This design was run with modified .lib files in place of the original ASAP7 PDK's. Gate delays, capacitances and power were changed (see the excerpt below), so these are not the results of the original ASAP7. The PDK's .lef, .gds and wire RC files are unchanged.

==> src/rtl/mem_access_stage.sv <==
// rtl/mem_access_stage.sv - data-memory access pipeline stage with lane steering and load extension
//
// Sits between EX and WB. An ALU result passes straight to the writeback
// registers one cycle later. A load or store is latched, held on the memory
// port until mem_ready, and its result is delivered as a one-cycle WB packet.
// stall_out freezes upstream while an access is outstanding.
//
// Ports:
//   clk, rst                          clock, synchronous active-high reset
//   valid_in, alu_out, store_data,    EX result and load/store control
//   mem_read, mem_write, funct3,
//   rd_in, reg_write_in
//   stall_out                         upstream hold (high while BUSY)
//   mem_req, mem_we, mem_addr,        data-memory request side
//   mem_wdata, mem_be
//   mem_ready, mem_rdata              data-memory response side
//   valid_out, wb_data, wb_rd,        registered writeback packet
//   wb_reg_write
//
// Optional feature macro: MEM_MISALIGN_TRAP_EN
//   Adds misalign_trap / trap_addr, pulsed with valid_out on a misaligned access.
//   Without it a misaligned access is dropped (valid_out with wb_reg_write=0).

module mem_access_stage #(
  parameter int XLEN = 32,
  parameter int REGW = 5
) (
  input  logic            clk,
  input  logic            rst,
  input  logic            valid_in,
  input  logic [XLEN-1:0] alu_out,
  input  logic [XLEN-1:0] store_data,
  input  logic            mem_read,
  input  logic            mem_write,
  input  logic [2:0]      funct3,
  input  logic [REGW-1:0] rd_in,
  input  logic            reg_write_in,
  output logic            stall_out,
  output logic            mem_req,
  output logic            mem_we,
  output logic [XLEN-1:0] mem_addr,
  output logic [XLEN-1:0] mem_wdata,
  output logic [3:0]      mem_be,
  input  logic            mem_ready,
  input  logic [XLEN-1:0] mem_rdata,
  output logic            valid_out,
  output logic [XLEN-1:0] wb_data,
  output logic [REGW-1:0] wb_rd,
  output logic            wb_reg_write
`ifdef MEM_MISALIGN_TRAP_EN
  ,
  output logic            misalign_trap,
  output logic [XLEN-1:0] trap_addr
`endif
);

  typedef enum logic {IDLE, BUSY} state_t;

  state_t          state_q, state_d;
  logic [XLEN-1:0] addr_q, addr_d;
  logic [XLEN-1:0] wdata_q, wdata_d;
  logic [3:0]      be_q, be_d;
  logic            we_q, we_d;
  logic [2:0]      f3_q, f3_d;
  logic [REGW-1:0] rd_q, rd_d;
  logic            rw_q, rw_d;
  logic            valid_q, valid_d;
  logic [XLEN-1:0] wb_data_q, wb_data_d;
  logic [REGW-1:0] wb_rd_q, wb_rd_d;
  logic            wb_rw_q, wb_rw_d;
  logic            trap_q, trap_d;
  logic [XLEN-1:0] trap_addr_q, trap_addr_d;

  logic            is_mem;
  logic            misaligned;
  logic [3:0]      be_new;
  logic [XLEN-1:0] wdata_new;
  logic [XLEN-1:0] rdata_shifted;
  logic [XLEN-1:0] load_val;

  assign is_mem = mem_read | mem_write;

  // Lane selection for the incoming access; funct3[1:0] picks the size,
  // and any encoding other than B/H is treated as a word.
  always_comb begin
    misaligned = 1'b0;
    be_new     = 4'b1111;
    wdata_new  = store_data;
    case (funct3[1:0])
      2'b00: begin
        be_new    = 4'b0001 << alu_out[1:0];
        wdata_new = {4{store_data[7:0]}};
      end
      2'b01: begin
        misaligned = alu_out[0];
        be_new     = alu_out[1] ? 4'b1100 : 4'b0011;
        wdata_new  = {2{store_data[15:0]}};
      end
      default: begin
        misaligned = |alu_out[1:0];
      end
    endcase
  end

  // Bring the addressed byte/half down to bit 0, then extend; funct3[2] = unsigned.
  assign rdata_shifted = mem_rdata >> {addr_q[1:0], 3'b000};

  always_comb begin
    case (f3_q[1:0])
      2'b00:   load_val = {{24{rdata_shifted[7] & ~f3_q[2]}}, rdata_shifted[7:0]};
      2'b01:   load_val = {{16{rdata_shifted[15] & ~f3_q[2]}}, rdata_shifted[15:0]};
      default: load_val = mem_rdata;
    endcase
  end

  always_comb begin
    state_d     = state_q;
    addr_d      = addr_q;
    wdata_d     = wdata_q;
    be_d        = be_q;
    we_d        = we_q;
    f3_d        = f3_q;
    rd_d        = rd_q;
    rw_d        = rw_q;
    valid_d     = 1'b0;
    wb_data_d   = wb_data_q;
    wb_rd_d     = wb_rd_q;
    wb_rw_d     = wb_rw_q;
    trap_d      = 1'b0;
    trap_addr_d = trap_addr_q;
    case (state_q)
      IDLE: begin
        if (valid_in) begin
          if (!is_mem) begin
            valid_d   = 1'b1;
            wb_data_d = alu_out;
            wb_rd_d   = rd_in;
            wb_rw_d   = reg_write_in;
          end else if (misaligned) begin
            // No memory side effect; retire with writeback suppressed.
            valid_d     = 1'b1;
            wb_data_d   = alu_out;
            wb_rd_d     = rd_in;
            wb_rw_d     = 1'b0;
            trap_d      = 1'b1;
            trap_addr_d = alu_out;
          end else begin
            state_d = BUSY;
            addr_d  = alu_out;
            wdata_d = wdata_new;
            be_d    = be_new;
            we_d    = mem_write;  // store wins when both read and write are set
            f3_d    = funct3;
            rd_d    = rd_in;
            rw_d    = reg_write_in;
          end
        end
      end
      BUSY: begin
        if (mem_ready) begin
          state_d   = IDLE;
          valid_d   = 1'b1;
          wb_rd_d   = rd_q;
          wb_data_d = we_q ? addr_q : load_val;
          wb_rw_d   = we_q ? 1'b0 : rw_q;
        end
      end
      default: state_d = IDLE;
    endcase
  end

  always_ff @(posedge clk) begin
    if (rst) begin
      state_q     <= IDLE;
      addr_q      <= '0;
      wdata_q     <= '0;
      be_q        <= '0;
      we_q        <= 1'b0;
      f3_q        <= '0;
      rd_q        <= '0;
      rw_q        <= 1'b0;
      valid_q     <= 1'b0;
      wb_data_q   <= '0;
      wb_rd_q     <= '0;
      wb_rw_q     <= 1'b0;
      trap_q      <= 1'b0;
      trap_addr_q <= '0;
    end else begin
      state_q     <= state_d;
      addr_q      <= addr_d;
      wdata_q     <= wdata_d;
      be_q        <= be_d;
      we_q        <= we_d;
      f3_q        <= f3_d;
      rd_q        <= rd_d;
      rw_q        <= rw_d;
      valid_q     <= valid_d;
      wb_data_q   <= wb_data_d;
      wb_rd_q     <= wb_rd_d;
      wb_rw_q     <= wb_rw_d;
      trap_q      <= trap_d;
      trap_addr_q <= trap_addr_d;
    end
  end

  assign stall_out    = (state_q == BUSY);
  assign mem_req      = stall_out;
  assign mem_we       = stall_out & we_q;
  assign mem_be       = stall_out ? be_q : 4'b0000;
  assign mem_addr     = {addr_q[XLEN-1:2], 2'b00};
  assign mem_wdata    = wdata_q;
  assign valid_out    = valid_q;
  assign wb_data      = wb_data_q;
  assign wb_rd        = wb_rd_q;
  assign wb_reg_write = wb_rw_q;

`ifdef MEM_MISALIGN_TRAP_EN
  assign misalign_trap = trap_q;
  assign trap_addr     = trap_addr_q;
`endif

endmodule

==> config.mk <==
export PLATFORM = asap7
export DESIGN_NAME = mem_access_stage
export DESIGN_NICKNAME = d
export VERILOG_FILES = /design/src/rtl/mem_access_stage.sv
export SDC_FILE = /design/constraint.sdc
export NUM_CORES = 1
export LEC_CHECK = 0
export BUFFER_PORTS_ARGS = -buffer_cell BUFx2_ASAP7_75t_R
export CAP_MARGIN = 25
export CORE_ASPECT_RATIO = 1.1
export CORE_UTILIZATION = 37
export CORNER = WC
export DETAILED_ROUTE_END_ITERATION = 7
export SYNTH_ARGS = -nofsm -noshare
export SYNTH_HDL_FRONTEND = slang
export SYNTH_SLANG_ARGS = --single-unit
export WC_NLDM_LIB_FILES = /design/modified/asap7sc7p5t_AO_RVT_SS_nldm_211120.lib /design/modified/asap7sc7p5t_INVBUF_RVT_SS_nldm_220122.lib /design/modified/asap7sc7p5t_OA_RVT_SS_nldm_211120.lib /design/modified/asap7sc7p5t_SIMPLE_RVT_SS_nldm_211120.lib /design/modified/asap7sc7p5t_SEQ_RVT_SS_nldm_220123.lib
==> constraint.sdc <==
# times in ps, capacitances in fF
create_clock -name clk -period 827 [get_ports clk]
set_input_delay 0 -clock clk [delete_from_list [all_inputs] [get_ports clk]]
set_output_delay 0 -clock clk [all_outputs]
set_load 5 [all_outputs]
==> asap7_excerpts/config.mk <==
# Excerpt of asap7/config.mk
# A value set with ?= is a default, which the design's own settings replace.
export DONT_USE_CELLS          = *x1p*_ASAP7* *xp*_ASAP7*
export DONT_USE_CELLS          += SDF* ICG*
export PLACE_DENSITY ?= 0.60
export MIN_ROUTING_LAYER       ?= M2
export MIN_CLK_ROUTING_LAYER   ?= M4
export MAX_ROUTING_LAYER       ?= M7
==> asap7_excerpts/tech.lef <==
# Excerpt of asap7/lef/asap7_tech_1x_201209.lef
LAYER M2
  TYPE ROUTING ;
  DIRECTION HORIZONTAL ;
  WIDTH 0.018 ;
  PITCH 0.045 0.036 ;
END M2
LAYER M3
  TYPE ROUTING ;
  DIRECTION VERTICAL ;
  PITCH 0.036 ;
  WIDTH 0.018 ;
END M3
LAYER M4
  TYPE ROUTING ;
  DIRECTION HORIZONTAL ;
  PITCH 0.048 ;
  WIDTH 0.024 ;
END M4
LAYER M5
  TYPE ROUTING ;
  DIRECTION VERTICAL ;
  PITCH 0.048 ;
  WIDTH 0.024 ;
END M5
LAYER M6
  TYPE ROUTING ;
  DIRECTION HORIZONTAL ;
  PITCH 0.064 ;
  WIDTH 0.032 ;
END M6
LAYER M7
  TYPE ROUTING ;
  DIRECTION VERTICAL ;
  PITCH 0.064 ;
  WIDTH 0.032 ;
  TYPE ROUTING ;
  DIRECTION VERTICAL ;
END M7
# Excerpt of asap7/lef/asap7sc7p5t_28_R_1x_220121a.lef
SITE asap7sc7p5t
  CLASS CORE ;
  SIZE 0.054 BY 0.270 ;
END asap7sc7p5t
==> asap7_excerpts/setRC.tcl <==
# Excerpt of asap7/setRC.tcl
# kohm/um and fF/um, for estimates until the routed wires are extracted.
set_layer_rc -layer M2 -resistance 4.62311E-02 -capacitance 1.84542E-01
set_layer_rc -layer M3 -resistance 3.63251E-02 -capacitance 1.53955E-01
set_layer_rc -layer M4 -resistance 2.03083E-02 -capacitance 1.89434E-01
set_layer_rc -layer M5 -resistance 1.93005E-02 -capacitance 1.71593E-01
set_layer_rc -layer M6 -resistance 1.18619E-02 -capacitance 1.76146E-01
set_layer_rc -layer M7 -resistance 1.25311E-02 -capacitance 1.47030E-01
set_wire_rc -signal -resistance 3.23151E-02 -capacitance 1.73323E-01
set_wire_rc -clock -resistance 5.13971E-02 -capacitance 1.44549E-01
==> asap7_excerpts/modified/cells.lib <==
/* modified .lib (not the original values) */
/* Excerpt of the modified library that the flow read. Cells: for some kinds of gate, the type with
   the most instances after synthesis of the first run. It also covers part of the worst setup path
   after layout of the first run. Some of that path's arcs have their delay table, with only the
   index points near the path's slews and loads. Of an arc's conditions, only those that set its
   delay on the path are kept. The other tables are samples, cut to their first index points. All
   files have the units and conditions of the first. Everything else is left out. */
/* /design/modified/asap7sc7p5t_AO_RVT_SS_nldm_211120.lib (modified) */
library (asap7sc7p5t_AO_RVT_SS_nldm_211120) {
  delay_model : table_lookup;
  capacitive_load_unit (1,ff);
  leakage_power_unit : "1pW";
  time_unit : "1ps";
  voltage_unit : "1V";
  input_threshold_pct_fall : 50;
  input_threshold_pct_rise : 50;
  nom_voltage : 0.63;
  output_threshold_pct_fall : 50;
  output_threshold_pct_rise : 50;
  slew_lower_threshold_pct_fall : 10;
  slew_lower_threshold_pct_rise : 10;
  slew_upper_threshold_pct_fall : 90;
  slew_upper_threshold_pct_rise : 90;
  lu_table_template (delay_template_7x7_x1) {
    variable_1 : input_net_transition;
    variable_2 : total_output_net_capacitance;
  }
  cell (AO21x1_ASAP7_75t_R) {
    area : 0.08748;
    leakage_power () {
      value : 2090.2;
    }
    pin (Y) {
      direction : output;
      function : "(A1 * A2) + (B)";
    }
    pin (A1) {
      direction : input;
      capacitance : 0.44762;
    }
    pin (A2) {
      direction : input;
      capacitance : 0.459579;
    }
    pin (B) {
      direction : input;
      capacitance : 0.460353;
    }
  }
  cell (AOI211x1_ASAP7_75t_R) {
    area : 0.17496;
    pin (Y) {
      direction : output;
      function : "(!A1 * !B * !C) + (!A2 * !B * !C)";
      timing () {
        related_pin : "B";
        timing_sense : negative_unate;
        timing_type : combinational;
        when : "(!A1 * A2 * !C)";
        cell_rise (delay_template_7x7_x1) {
          index_1 ("20, 40");
          index_2 ("0.72, 1.44");
          values ( \
            "29.6245, 38.7217", \
            "34.8036, 44.5855" \
          );
        }
      }
    }
    pin (A1) {
      direction : input;
      capacitance : 0.661836;
    }
    pin (A2) {
      direction : input;
      capacitance : 0.73329;
    }
    pin (B) {
      direction : input;
      capacitance : 0.713501;
    }
    pin (C) {
      direction : input;
      capacitance : 0.786836;
    }
  }
}
/* /design/modified/asap7sc7p5t_INVBUF_RVT_SS_nldm_220122.lib (modified) */
library (asap7sc7p5t_INVBUF_RVT_SS_nldm_211120) {
  lu_table_template (delay_template_7x7_x1) {
    variable_1 : input_net_transition;
    variable_2 : total_output_net_capacitance;
  }
  power_lut_template (power_template_7x7_x1) {
    variable_1 : input_transition_time;
    variable_2 : total_output_net_capacitance;
  }
  cell (BUFx2_ASAP7_75t_R) {
    area : 0.0729;
    leakage_power () {
      value : 1659.59;
    }
    pin (Y) {
      direction : output;
      function : "A";
      timing () {
        related_pin : "A";
        timing_sense : positive_unate;
        timing_type : combinational;
        cell_rise (delay_template_7x7_x1) {
          index_1 ("40, 80");
          index_2 ("1.44, 2.88");
          values ( \
            "67.8987, 77.6924", \
            "86.753, 96.8225" \
          );
        }
        cell_fall (delay_template_7x7_x1) {
          index_1 ("20, 40, 80");
          index_2 ("1.44, 2.88");
          values ( \
            "60.973, 69.573", \
            "73.98, 82.5942", \
            "94.5093, 103.694" \
          );
        }
      }
      internal_power () {
        related_pin : "A";
        rise_power (power_template_7x7_x1) {
          index_1 ("5, 10");
          index_2 ("1.44, 2.88");
          values ( \
            "0.243743, 0.254844", \
            "0.240373, 0.251103" \
          );
        }
      }
    }
    pin (A) {
      direction : input;
      capacitance : 0.47611;
    }
  }
  cell (BUFx3_ASAP7_75t_R) {
    area : 0.08748;
    pin (Y) {
      direction : output;
      function : "A";
      timing () {
        related_pin : "A";
        timing_sense : positive_unate;
        timing_type : combinational;
        cell_fall (delay_template_7x7_x1) {
          index_1 ("80, 160");
          index_2 ("5.76, 11.52");
          values ( \
            "105.902, 124.809", \
            "133.228, 152.636" \
          );
        }
      }
    }
    pin (A) {
      direction : input;
      capacitance : 0.552445;
    }
  }
  cell (INVx1_ASAP7_75t_R) {
    area : 0.04374;
    leakage_power () {
      value : 516.225;
    }
    pin (Y) {
      direction : output;
      function : "!A";
      timing () {
        related_pin : "A";
        timing_sense : negative_unate;
        timing_type : combinational;
        cell_rise (delay_template_7x7_x1) {
          index_1 ("5, 10, 20");
          index_2 ("0.72, 1.44");
          values ( \
            "13.4136, 19.7415", \
            "15.8024, 22.1739", \
            "20.5335, 27.0389" \
          );
        }
      }
    }
    pin (A) {
      direction : input;
      capacitance : 0.659793;
    }
  }
}
/* /design/modified/asap7sc7p5t_OA_RVT_SS_nldm_211120.lib (modified) */
library (asap7sc7p5t_OA_RVT_SS_nldm_211120) {
  lu_table_template (delay_template_7x7_x1) {
    variable_1 : input_net_transition;
    variable_2 : total_output_net_capacitance;
  }
  power_lut_template (power_template_7x7_x1) {
    variable_1 : input_transition_time;
    variable_2 : total_output_net_capacitance;
  }
  cell (OA211x2_ASAP7_75t_R) {
    area : 0.11664;
    leakage_power () {
      value : 1369.28;
    }
    pin (Y) {
      direction : output;
      function : "(A1 * B * C) + (A2 * B * C)";
      timing () {
        related_pin : "C";
        timing_sense : positive_unate;
        timing_type : combinational;
        when : "(A1 * A2 * B)";
        cell_fall (delay_template_7x7_x1) {
          index_1 ("40, 80, 160");
          index_2 ("1.44, 2.88");
          values ( \
            "117.084, 127.908", \
            "143.133, 153.821", \
            "188.861, 200.393" \
          );
        }
      }
      internal_power () {
        related_pin : "C";
        when : "(!A1 * A2 * B)";
        rise_power (power_template_7x7_x1) {
          index_1 ("5, 10");
          index_2 ("1.44, 2.88");
          values ( \
            "0.272546, 0.279688", \
            "0.271264, 0.278427" \
          );
        }
      }
    }
    pin (A1) {
      direction : input;
      capacitance : 0.357489;
    }
    pin (A2) {
      direction : input;
      capacitance : 0.380308;
    }
    pin (B) {
      direction : input;
      capacitance : 0.288304;
    }
    pin (C) {
      direction : input;
      capacitance : 0.296373;
    }
  }
}
/* /design/modified/asap7sc7p5t_SIMPLE_RVT_SS_nldm_211120.lib (modified) */
library (asap7sc7p5t_SIMPLE_RVT_SS_nldm_211120) {
  lu_table_template (delay_template_7x7_x1) {
    variable_1 : input_net_transition;
    variable_2 : total_output_net_capacitance;
  }
  cell (AND2x2_ASAP7_75t_R) {
    area : 0.08748;
    leakage_power () {
      value : 1400.25;
    }
    pin (Y) {
      direction : output;
      function : "(A * B)";
    }
    pin (A) {
      direction : input;
      capacitance : 0.416171;
    }
    pin (B) {
      direction : input;
      capacitance : 0.456061;
    }
  }
  cell (AND4x1_ASAP7_75t_R) {
    area : 0.10206;
    pin (Y) {
      direction : output;
      function : "(A * B * C * D)";
      timing () {
        related_pin : "B";
        timing_sense : positive_unate;
        timing_type : combinational;
        cell_fall (delay_template_7x7_x1) {
          index_1 ("20, 40, 80, 160");
          index_2 ("0.72, 1.44");
          values ( \
            "47.6423, 54.7557", \
            "58.6724, 65.9432", \
            "73.5069, 81.0936", \
            "92.1816, 100.491" \
          );
        }
      }
    }
    pin (A) {
      direction : input;
      capacitance : 0.514347;
    }
    pin (B) {
      direction : input;
      capacitance : 0.475175;
    }
    pin (C) {
      direction : input;
      capacitance : 0.471797;
    }
    pin (D) {
      direction : input;
      capacitance : 0.489627;
    }
  }
  cell (NAND2x1_ASAP7_75t_R) {
    area : 0.08748;
    leakage_power () {
      value : 795.522;
    }
    pin (Y) {
      direction : output;
      function : "(!A) + (!B)";
      timing () {
        related_pin : "A";
        timing_sense : negative_unate;
        timing_type : combinational;
        cell_rise (delay_template_7x7_x1) {
          index_1 ("5, 10");
          index_2 ("0.72, 1.44");
          values ( \
            "16.1529, 21.2748", \
            "17.9272, 23.0931" \
          );
        }
      }
    }
    pin (A) {
      direction : input;
      capacitance : 0.897152;
    }
    pin (B) {
      direction : input;
      capacitance : 0.896711;
    }
  }
  cell (NOR2x1_ASAP7_75t_R) {
    area : 0.08748;
    leakage_power () {
      value : 1176.7;
    }
    pin (Y) {
      direction : output;
      function : "(!A * !B)";
      timing () {
        related_pin : "A";
        timing_sense : negative_unate;
        timing_type : combinational;
        cell_rise (delay_template_7x7_x1) {
          index_1 ("5, 10");
          index_2 ("0.72, 1.44, 2.88");
          values ( \
            "17.8492, 23.8013, 35.5757", \
            "19.9383, 25.9346, 37.7573" \
          );
        }
      }
    }
    pin (A) {
      direction : input;
      capacitance : 0.817978;
    }
    pin (B) {
      direction : input;
      capacitance : 0.831419;
    }
  }
  cell (OR3x1_ASAP7_75t_R) {
    area : 0.08748;
    leakage_power () {
      value : 901.305;
    }
    pin (Y) {
      direction : output;
      function : "(A) + (B) + (C)";
      timing () {
        related_pin : "A";
        timing_sense : positive_unate;
        timing_type : combinational;
        cell_rise (delay_template_7x7_x1) {
          index_1 ("5, 10, 20");
          index_2 ("0.72, 1.44");
          values ( \
            "28.4912, 35.709", \
            "31.0741, 38.3274", \
            "36.2251, 43.4399" \
          );
        }
      }
    }
    pin (A) {
      direction : input;
      capacitance : 0.527212;
    }
    pin (B) {
      direction : input;
      capacitance : 0.490467;
    }
    pin (C) {
      direction : input;
      capacitance : 0.490967;
    }
  }
  cell (TIELOx1_ASAP7_75t_R) {
    area : 0.04374;
    leakage_power () {
      value : 1.9842;
    }
    pin (L) {
      direction : output;
      function : "0";
    }
  }
}
/* /design/modified/asap7sc7p5t_SEQ_RVT_SS_nldm_220123.lib (modified) */
library (asap7sc7p5t_SEQ_RVT_SS_nldm_220123) {
  lu_table_template (delay_template_7x7) {
    variable_1 : input_net_transition;
    variable_2 : total_output_net_capacitance;
  }
  power_lut_template (passive_power_template_7x1) {
    variable_1 : input_transition_time;
  }
  cell (DFFHQNx1_ASAP7_75t_R) {
    area : 0.2916;
    leakage_power () {
      value : 3777.89;
    }
    pin (QN) {
      direction : output;
      function : "IQN";
    }
    pin (CLK) {
      direction : input;
      capacitance : 0.401974;
      internal_power () {
        when : "(!D * !QN)";
        fall_power (passive_power_template_7x1) {
          index_1 ("5, 10");
          values ( \
            "0.735622, 0.732194" \
          );
        }
      }
    }
    pin (D) {
      direction : input;
      capacitance : 0.472253;
    }
    ff (IQN,IQNN) {
      clocked_on : "CLK";
      next_state : "!D";
    }
  }
  cell (DFFHQNx2_ASAP7_75t_R) {
    area : 0.30618;
    pin (QN) {
      direction : output;
      function : "IQN";
      timing () {
        related_pin : "CLK";
        timing_sense : non_unate;
        timing_type : rising_edge;
        cell_fall (delay_template_7x7) {
          index_1 ("20, 40, 80");
          index_2 ("5.76, 11.52, 23.04");
          values ( \
            "137.253, 161.97, 201.143", \
            "145.32, 170.043, 209.226", \
            "157.807, 182.532, 221.716" \
          );
        }
      }
    }
    pin (CLK) {
      direction : input;
      capacitance : 0.403353;
    }
    pin (D) {
      direction : input;
      capacitance : 0.472572;
    }
    ff (IQN,IQNN) {
      clocked_on : "CLK";
      next_state : "!D";
    }
  }
}
The following results are with the modified .lib, not the original.
# [Cells and area after synthesis of the first run, for the excerpt's cell types]
[synth_cells_by_type] cell_type="INVx1" n=146 total_area_um2=6.386
[synth_cells_by_type] cell_type="BUFx2" n=126 total_area_um2=9.185
[synth_cells_by_type] cell_type="DFFHQNx1" n=118 total_area_um2=34.409
[synth_cells_by_type] cell_type="OA211x2" n=110 total_area_um2=12.830
[synth_cells_by_type] cell_type="OR3x1" n=86 total_area_um2=7.523
[synth_cells_by_type] cell_type="AO21x1" n=57 total_area_um2=4.986
[synth_cells_by_type] cell_type="BUFx3" n=52 total_area_um2=4.549
[synth_cells_by_type] cell_type="NAND2x1" n=37 total_area_um2=3.237
[synth_cells_by_type] cell_type="AND2x2" n=28 total_area_um2=2.449
[synth_cells_by_type] cell_type="AOI211x1" n=17 total_area_um2=2.974
[synth_cells_by_type] cell_type="NOR2x1" n=12 total_area_um2=1.050
[synth_cells_by_type] cell_type="AND4x1" n=6 total_area_um2=0.612
[synth_cells_by_type] cell_type="TIELOx1" n=1 total_area_um2=0.044
[synth_cells_by_type] cell_type="other types (16)" n=127 total_area_um2=15.732
[synth_cells_by_type] cell_type="total" n=923 total_area_um2=105.967

# [Worst setup path after layout of the first run, arc by arc]
# Loads are pin plus wire capacitance. Wire resistance can move a delay away from a plain table lookup.
[layout_launch] path_kind="register to register" launch_clock_arrival_ps=250.5
[layout_arcs] cell_type="DFFHQNx2" pins="CLK->QN" edges="rise->fall" wire_delay_in_ps=0.0 in_slew_ps=46.8 output_load_fF=7.01 cell_delay_ps=152.4
[layout_arcs] cell_type="BUFx3" pins="A->Y" edges="fall->fall" wire_delay_in_ps=0.9 in_slew_ps=84.6 output_load_fF=10.78 cell_delay_ps=122.8
[layout_arcs] cell_type="OA211x2" pins="C->Y" edges="fall->fall" wire_delay_in_ps=2.7 in_slew_ps=87.2 output_load_fF=0.65 cell_delay_ps=141.3
[layout_arcs] cell_type="OA33x2" pins="A3->Y" edges="fall->fall" wire_delay_in_ps=0.1 in_slew_ps=36.3 output_load_fF=1.69 cell_delay_ps=120.1
[layout_arcs] cell_type="AND4x1" pins="B->Y" edges="fall->fall" wire_delay_in_ps=0.5 in_slew_ps=49.2 output_load_fF=0.69 cell_delay_ps=61.7
[layout_arcs] cell_type="BUFx2" pins="A->Y" edges="fall->fall" wire_delay_in_ps=0.1 in_slew_ps=25.6 output_load_fF=0.82 cell_delay_ps=60.9
[layout_arcs] cell_type="AOI211x1" pins="B->Y" edges="fall->rise" wire_delay_in_ps=0.1 in_slew_ps=22.0 output_load_fF=0.65 cell_delay_ps=29.2
[layout_arcs] cell_type="BUFx2" pins="A->Y" edges="rise->rise" wire_delay_in_ps=0.1 in_slew_ps=76.4 output_load_fF=0.70 cell_delay_ps=79.9
[layout_capture] arrival_time_ps=1023.2 required_ps=1042.2 slack_ps=19.0

The following results are with the modified .lib, not the original.
==> metrics, run 1 <==
ranking of synthesized cells by area=DFFHQNx1 (32%), OA211x2 (12%), BUFx2 (8.7%); largest net degree at the start of global routing=68; routed vias=10100; I/O pins=221; Yosys top cell by area=DFFHQNx1; element type at the critical path end=flop; Post-Route WL=about 3.2 mm; crit path from=addr_q[0]; main flop type after synthesis=DFFHQNx1; max cap viols=0; DP Cell Count=1100; Final Hold Viols=0; outcome=finished clean; Worst-path clk slew=47 ps; sequential share of the synthesized area=0.325; first-pass GRT wire length=4.55 mm; Final nets=~1400; Cell Pwr Density=4520 nW/um2; Final Skew=17.0 ps; Async SR Flop Fraction=0; Core Area=282 um2; Setup violations, final=0; WL/cell=~2.2 um; share of layout cells above drive strength 1=0.585; routed wl M4=423 um; clock sink count=118; final antenna diode count=0; number of synthesis warnings=1; Startpoint Class=flop; Worst R2R Path Depth=7; CTS max path bufs=2; Post-Syn Area=106 um2; M3 wire len=about 1.5 mm; drt drc=0; post-synth cell types=29; gp weighted congestion=0.608; worst min path class=input pin to flop; Finished Layout Cells=1476; Clk Latency, worst-skew pair=251 ps; Max FO, Critical Path=17; Critical Path Sink=wb_data[2]; die area=358 um2; top cells by count, synth=INVx1 (146), BUFx2 (126), DFFHQNx1 (118), OA211x2 (110), OR3x1 (86); DR pass1 iterations=4; Synth top area share=0.325; syn_area_per_cell=0.115 um2; antenna-violating nets left=0; standard-cell row count=65; DIE WIDTH=18.1 um; chip height=19.7 um; CP Class=flop to flop; Pleak=1.66 uW; Slew headroom=0.115; initial core utilization=0.375; minimum clock period=808 ps; gr ovfl total=0; DRT M2 WL=1.16 mm; Yosys reg bits=118; most common cell in the netlist=INVx1; R2R Path End=wb_data[2]; Least-Margin Pin Slew=about 280 ps; setup_tns=0 ps; CP arrival=1023 ps; Initial DRC Count=just under 300; Max Fclk=1240 MHz; Critical Path RT=1042 ps; fin crit share=0.977; reg2reg start=addr_q[0]; P&R area growth vs syn=35.1%; PortBufs=218; CTS tree=done; fin. max-slew vios=0; DP HPWL=2.11 mm; Mapped Cells=923; total track usage=0.101; H-tree Lvls=4; Via density=6.86; root buf cell=BUFx4; IR drop worst, VDD=2.79 mV; unrepaired setup endpoints after global routing=no; Num CTS Buffers=17; vias in the first global route=slightly below 9000; reg-to-reg setup timing slack=between 15 and 20 ps
[how the worst min path moves through the flow]
stage | slack, ps | start | depth (start not counted) | to
detailed placement | 62 | rst | 2 | wb_rd[0]
global placement | 60 | rst | 2 | wb_rd[0]
finish | 5 | alu_out[29] | 7 | wb_data[29]
CTS | -114 | mem_rdata[30] | 4 | wb_data[30]
global route | 0.1 | alu_out[17] | 7 | wb_data[17]
floorplan | 57 | alu_out[31] | 3 | wb_data[31]
[cell usage in the layout, fill, tap and decap left out, types with 17 or more instances in the layout]
master    count
BUFx2       558
INVx1       143
DFFHQNx1    115
OA211x2     110
OR3x1        86
AO21x1       57
NAND2x1      37
AND2x2       28
OA21x2       20
AO221x1      18
AOI211x1     17
[repair_timing]
| action | CTS | global route |
|---|---|---|
| hold buffers | 229 | 112 |
| setup endpoints to repair | 0 | 13 |
| hold endpoints to repair | 118 | 47 |
| gates resized for setup | 0 | 4 |
| setup buffers | 0 | 3 |
[critical path, cell delays in order (launching register included)]
cell	delay, ps
DFFHQNx2	152
BUFx3	123
OA211x2	141
OA33x2	120
AND4x1	62
BUFx2	61
AOI211x1	29
BUFx2	80
[registers in the layout (all words and copies together), names as in the netlist]
register / flops
wb_reg_write: 1
f3_q: 3
addr_q: 32
we_q: 1
rw_q: 1
wb_rd: 5
rd_q: 5
mem_req: 1
valid_out: 1
wb_data: 32
be_q: 4
mem_wdata: 32
[area by class of cell]
class,instances,area [um2]
flip-flops and latches,118,34.5
well taps,130,3.79
inverters,146,6.47
clock inverters,10,0.787
clock buffers,22,4.68
fillers,1517,139
repair buffers,581,43.0
tie cells,2,0.0875
multi-input cells,467,49.8
[per-stage QoR]
step	total power, uW	cell area [um2]	util	hold slack (ps)	setup WS (ps)
after floorplan	370	106	-	57.4	164
after global placement	386	112	0.398	60.3	113
after detailed placement	386	112	0.398	62.0	98.6
after CTS	635	135	0.476	-114	1.28
after global routing	660	143	0.507	0.138	2.57
final	646	143	0.507	4.95	19.0
[layer usage]
layer | GRT usage | up-vias | share of wire
M1 | - | 3890 | -
M6 | 0 | 0 | 0
M4 | 0.0456 | 110 | 0.13
M5 | 0.0243 | 0 | 0.029
M7 | 0 | - | 0
M2 | 0.226 | 5386 | 0.36
M3 | 0.196 | 746 | 0.48
[cell families (layout without fill, tap and decap cells)]
family	after synthesis	count (layout)	synth area share
AOI/OAI and AO/OA	276	276	0.309
buffers and inverters	337	759	0.206
DFF	118	118	0.325
other	1	2	0.000413
and+or+nand+nor	191	191	0.160
[where the power goes]
part / switching [uW] / internal [uW] / leakage (uW) / total, uW
Combinational: 62.1 / 104 / 1.18 / 168
Clock: 60.2 / 172 / 0.0949 / 232
Sequential: 5.76 / 241 / 0.386 / 247
Total: 128 / 517 / 1.66 / 646
Power figures use the tool's default switching activity.
==> run 2: changes to the inputs <==
--- a/config.mk
+++ b/config.mk
@@ -8,9 +8,11 @@
 export BUFFER_PORTS_ARGS = -buffer_cell BUFx2_ASAP7_75t_R
 export CAP_MARGIN = 25
 export CORE_ASPECT_RATIO = 1.1
-export CORE_UTILIZATION = 37
+export CORE_UTILIZATION = 55
 export CORNER = WC
 export DETAILED_ROUTE_END_ITERATION = 7
+export PLACE_DENSITY = 0.83
+export RECOVER_POWER = 25
 export SYNTH_ARGS = -nofsm -noshare
 export SYNTH_HDL_FRONTEND = slang
 export SYNTH_SLANG_ARGS = --single-unit
The following results are with the modified .lib, not the original.
==> run 2 against run 1 <==
  * Register-to-register slack gained 3 ps
  * Non-clock buffer count fell by 8
  * Sequential power about the same
  * Power down 0.96%
  * Routed wire length rose by 2.3%
  * Clock power down 3%
  * Core utilization rose by 24 points
  * Largest cell class unchanged
==> metrics, run 2 (same netlist as run 1, synthesis figures left out) <==
outcome=finished clean; CTS max path bufs=2 (unchanged); Post-Route WL=3.29 mm (+2.3%); H-tree Lvls=4 (unchanged); Final nets=1436 (-0.55%); setup_tns=0 ps (unchanged); IR drop worst, VDD=1.82 mV (-35%); Cell Pwr Density=4520 nW/um2 (about the same); Final Hold Viols=0 (unchanged); placed inst area=112 um2 (-0.49%); FILL cells=784 (-48%); unrepaired setup endpoints after global routing=no; DIE WIDTH=15.2 um (-16%); Setup violations, final=0 (unchanged); multi-input logic area=49.8 um2 (unchanged); chip height=16.6 um (-16%); worst min path class=input pin to flop; Initial DRC Count=289 (-1.0%); WL/cell=2.28 um (+4.6%); CP Class=flop to flop; CTS tree=done; standard-cell row count=53 (-18%); antenna-violating nets left=0 (unchanged); Worst R2R Path Depth=7 (unchanged); CP arrival=1043 ps (+20 ps); total track usage=0.137 (+0.0364); DR pass1 iterations=4 (unchanged); final antenna diode count=0 (unchanged); Core Area=189 um2 (-33%); first-pass GRT wire length=4.45 mm (-2.3%); die area=252 um2 (-30%); Startpoint Class=flop; Least-Margin Pin Slew=274 ps (-8.91 ps); worst hold start=mem_rdata[0]; max cap viols=0 (unchanged); fin crit share=0.973 (-0.00420); initial core utilization=0.562 (+0.187); reg2reg start=mem_req; fin. max-slew vios=0 (unchanged); commonest non-fill, non-tap cell in the layout=BUFx2; Max Fclk=1240 MHz (+0.43%); gr ovfl total=0 (unchanged); Final Skew=17.6 ps (+0.628 ps); vias in the first global route=8893 (+0.95%); PortBufs=218 (unchanged); clock sink count=118 (unchanged); Max FO, Critical Path=18 (+1); minimum clock period=804 ps (-3.47 ps); Worst-path clk slew=44 ps (-3 ps); P&R area growth vs syn=33.6%; final instance area=142 um2 (-1.1%); share of layout cells above drive strength 1=0.582 (-0.00323); routed vias=10500 (+4.0%); Pleak=1.64 uW (-1.1%); root buf cell=BUFx4; element type at the critical path end=flop; Reg area=34.5 um2 (about the same); drt drc=0 (unchanged); I/O pins=221 (unchanged); R2R Path End=wb_data[25]; Tot Pwr=640 uW (-0.96%); largest net degree at the start of global routing=89 (+31%); hold depth=6 (-1); DP HPWL=1.90 mm (-9.9%); Num CTS Buffers=17 (unchanged); hold endpoint=wb_data[0]; commonest non-fill, non-tap cells in the layout=BUFx2 (554), INVx1 (143), DFFHQNx1 (116); Via density=7.30 (+6.3%); Critical Path RT=1066 ps (+23 ps); Slew headroom=0.143 (+0.0278); Clk Latency, worst-skew pair=249 ps (about the same); gp weighted congestion=0.599 (-1.4%); reg-to-reg setup timing slack=23 ps (+3 ps)
==> run 2: changes by cell type in the layout (fill, tap and decap cells not counted), sizes merged <==
cell and change:
BUF -4, INV -4
==> run 2: per-stage QoR <==
step / worst slack (ps) / hold WS (ps) / std cells / util
floorplan: 164 / 57.4 / 924 / -
global placement: 123 / 102 / 1077 / 0.593
detailed placement: 118 / 103 / 1077 / 0.593
CTS: 11.6 / -112 / 1332 / 0.707
global route: 14.0 / 1.99 / 1444 / 0.751
finish: 22.5 / 0.909 / 1444 / 0.751
==> run 2: worst max-delay path by stage <==
stage / slack [ps] / from / to
6_report: 23 / mem_req / wb_data[25]
5_1_grt: 14 / addr_q[1] / wb_data[13]
4_1_cts: 12 / mem_req / mem_we
3_5_place_dp: 118 / mem_req / wb_data[18]
3_3_place_gp: 123 / mem_req / wb_data[3]
2_1_floorplan: 164 / mem_req / wb_data[10]
==> run 2: final cells by class <==
cell class / count / share of cell area
clock buffers: 26 / 0.0340
clock inverters: 6 / 0.00278
inverters: 146 / 0.0457
multi-input cells: 467 / 0.352
flip-flops and latches: 118 / 0.243
well taps: 106 / 0.0218
tie cells: 2 / 0.000618
repair buffers: 573 / 0.300
==> run 2: power by group <==
group	switching, uW	total, uW	internal (uW)
clock	53.4	224	171
combinational	63.3	169	104
sequential	6.33	247	240
==> run 2: per-layer routing <==
layer	track usage	part of all wire	wire length [um]
M7	0	0	0
M4	0.0655	0.16	534
M2	0.285	0.28	929
M3	0.284	0.51	1660
M6	0	0	0
M5	0.0338	0.048	159
==> run 2: critical path: stages (launching register included) <==
cell      delay (ps)
DFFHQNx3         187
AND2x2           102
AO21x1            80
NAND2x1          116
BUFx6f           125
OR3x1             56
OAI22x1           34
BUFx2             90
==> run 2: timing repair <==
action,in CTS,in global routing
setup buffers,0,2
pin swaps,0,1
hold buffers,223,110
setup endpoints to repair,1,4
hold endpoints to repair,117,53
gates resized for setup,1,2
cloned,0,0
==> run 3: changes to the inputs <==
--- a/config.mk
+++ b/config.mk
@@ -12,7 +12,7 @@
 export CORNER = WC
 export DETAILED_ROUTE_END_ITERATION = 7
 export PLACE_DENSITY = 0.83
-export RECOVER_POWER = 25
+export RECOVER_POWER = 100
 export SYNTH_ARGS = -nofsm -noshare
 export SYNTH_HDL_FRONTEND = slang
 export SYNTH_SLANG_ARGS = --single-unit
The following results are with the modified .lib, not the original.
==> run 3 against run 2 <==
  * Routed wire length stayed put
  * Critical path depth decreased by 1
  * Clock skew up 0.18 ps
  * Power about the same
  * First-iteration DRC count increased by 13%
  * Core utilization down 0.070 points
  * Non-clock buffer count unchanged
  * Final area about the same
  * Via count hardly changed
  * Critical endpoint is now wb_data[10]
  * Sequential cell count stayed put
  * Critical path type unchanged
  * Die area is the same
  * Global-route usage is the same
==> metrics, run 3 (same netlist as run 1, synthesis figures left out) <==
DP HPWL=1.90 mm (unchanged); gr ovfl total=0 (unchanged); Setup violations, final=0 (unchanged); die area=252 um2 (unchanged); Max FO, Critical Path=18 (unchanged); placed inst area=112 um2 (unchanged); Critical Path RT=1043 ps (-22 ps); crit path from=mem_req; CTS max path bufs=2 (unchanged); vias in the first global route=8893 (unchanged); final instance area=141 um2 (about the same); outcome=finished clean; Post-Route WL=3.29 mm (unchanged); Critical Path Sink=wb_data[10]; PortBufs=218 (unchanged); antenna-violating nets left=0 (unchanged); fin. max-slew vios=0 (unchanged); standard-cell row count=53 (unchanged); Initial DRC Count=327 (+13%); final antenna diode count=0 (unchanged); clock sink count=118 (unchanged); unrepaired setup endpoints after global routing=no; Cell Pwr Density=4520 nW/um2 (about the same); Final nets=1436 (unchanged); R2R Path End=wb_data[10]; Core Area=189 um2 (unchanged); CTS tree=done; Least-Margin Pin Slew=273 ps (-1.79 ps); Max Fclk=1240 MHz (-0.21%); reg-to-reg setup timing slack=21 ps (-2 ps); P&R area growth vs syn=33.5% (about the same); element type at the critical path end=flop; DR pass1 iterations=4 (unchanged); Startpoint Class=flop; setup_tns=0 ps (unchanged); gp weighted congestion=0.599 (unchanged); CP arrival=1023 ps (-20 ps); Num CTS Buffers=17 (unchanged); worst hold margin=0.532 ps (-0.377 ps); max cap viols=0 (unchanged); pre-CTS setup slack=118 ps (unchanged); initial core utilization=0.562 (unchanged); Setup WS post-layout=20.8 ps (-1.66 ps); drt drc=0 (unchanged); root buf cell=BUFx4; minimum clock period=806 ps (+1.66 ps); worst min path class=input pin to flop; WL/cell=2.28 um (unchanged); share of layout cells above drive strength 1=0.581 (-0.000747); Final Core Density=0.750 (about the same); routed vias=10500 (-0.047%); Pleak=1.64 uW (-0.24%); Slew headroom=0.148 (+0.00559); DIE WIDTH=15.2 um (unchanged); Worst R2R Path Depth=6 (-1); first-pass GRT wire length=4.45 mm (unchanged); Clk Latency, worst-skew pair=249 ps (about the same); IR drop worst, VDD=1.82 mV (about the same); Worst-path clk slew=44 ps (about the same); CP Class=flop to flop; commonest non-fill, non-tap cells in the layout=BUFx2 (558), INVx1 (144), DFFHQNx1 (116); Final Hold Viols=0 (unchanged); Via density=7.30 (about the same); H-tree Lvls=4 (unchanged); largest net degree at the start of global routing=89 (unchanged); commonest non-fill, non-tap cell in the layout=BUFx2; I/O pins=221 (unchanged); Final Skew=17.8 ps (+0.179 ps); reg2reg start=mem_req; total track usage=0.137 (unchanged); fin crit share=0.975 (+0.00200); chip height=16.6 um (unchanged)
run 3: cell count changes in the layout (fill, tap and decap cells not counted):
cell,before,now
BUFx3,17,14
INVx1,143,144
BUFx6f,4,3
INVx2,4,3
BUFx2,554,558
run 3: metal layers:
layer	track usage	routed length, um	vias up
M4	0.0655	525	188
M1	-	-	3874
M6	0	0	0
M2	0.285	935	5351
M5	0.0338	158	0
M7	0	0	-
M3	0.284	1670	1123
run 3: where the power goes:
group | switching [uW] | internal, uW | total (uW)
Clock | 53.4 | 171 | 224
Combinational | 63.2 | 104 | 168
Sequential | 6.31 | 240 | 247
run 3: final cells by class:
class                           instances  area (um2)
Tie cell                                2      0.0875
Fill cell                             789        47.1
Tap cell                              106        3.09
Clock inverter                          6       0.394
Timing Repair Buffer                  573        42.4
Clock buffer                           26        4.81
Sequential cell                       118        34.5
Multi-Input combinational cell        467        49.8
Inverter                              146        6.46
run 3: per-stage QoR:
stage / power [uW] / cells
finish: 640 / 1444
global route: 650 / 1444
CTS: 623 / 1332
detailed placement: 386 / 1077
global placement: 385 / 1077
floorplan: 370 / 924
run 3: worst max-delay path: stages, from the launching register on:
cell and delay [ps]:
DFFHQNx3 186, AND2x2 101, AO21x1 79, NAND2x1 111
BUFx2 166, AO32x1 70, BUFx2 59
run 3: how the worst min path moves through the flow:
stage | startpoint | end | slack (ps) | cells after the start
final | mem_rdata[0] | wb_data[0] | 0.5 | 6
after floorplan | alu_out[31] | wb_data[31] | 57 | 3
after detailed placement | wb_data[25] | wb_data[25] | 103 | 1
after global placement | wb_data[16] | wb_data[16] | 102 | 1
after CTS | mem_rdata[27] | wb_data[27] | -112 | 4
after global routing | mem_rdata[25] | wb_data[9] | 2 | 6
run 3: what timing repair did:
item	in CTS	in global routing
hold buffers	223	110
endpoints found under the setup margin	1	4
setup buffers	0	2
gates resized for setup	1	2
pin swaps	0	1
endpoints found under the hold margin	117	53
gates cloned	0	0
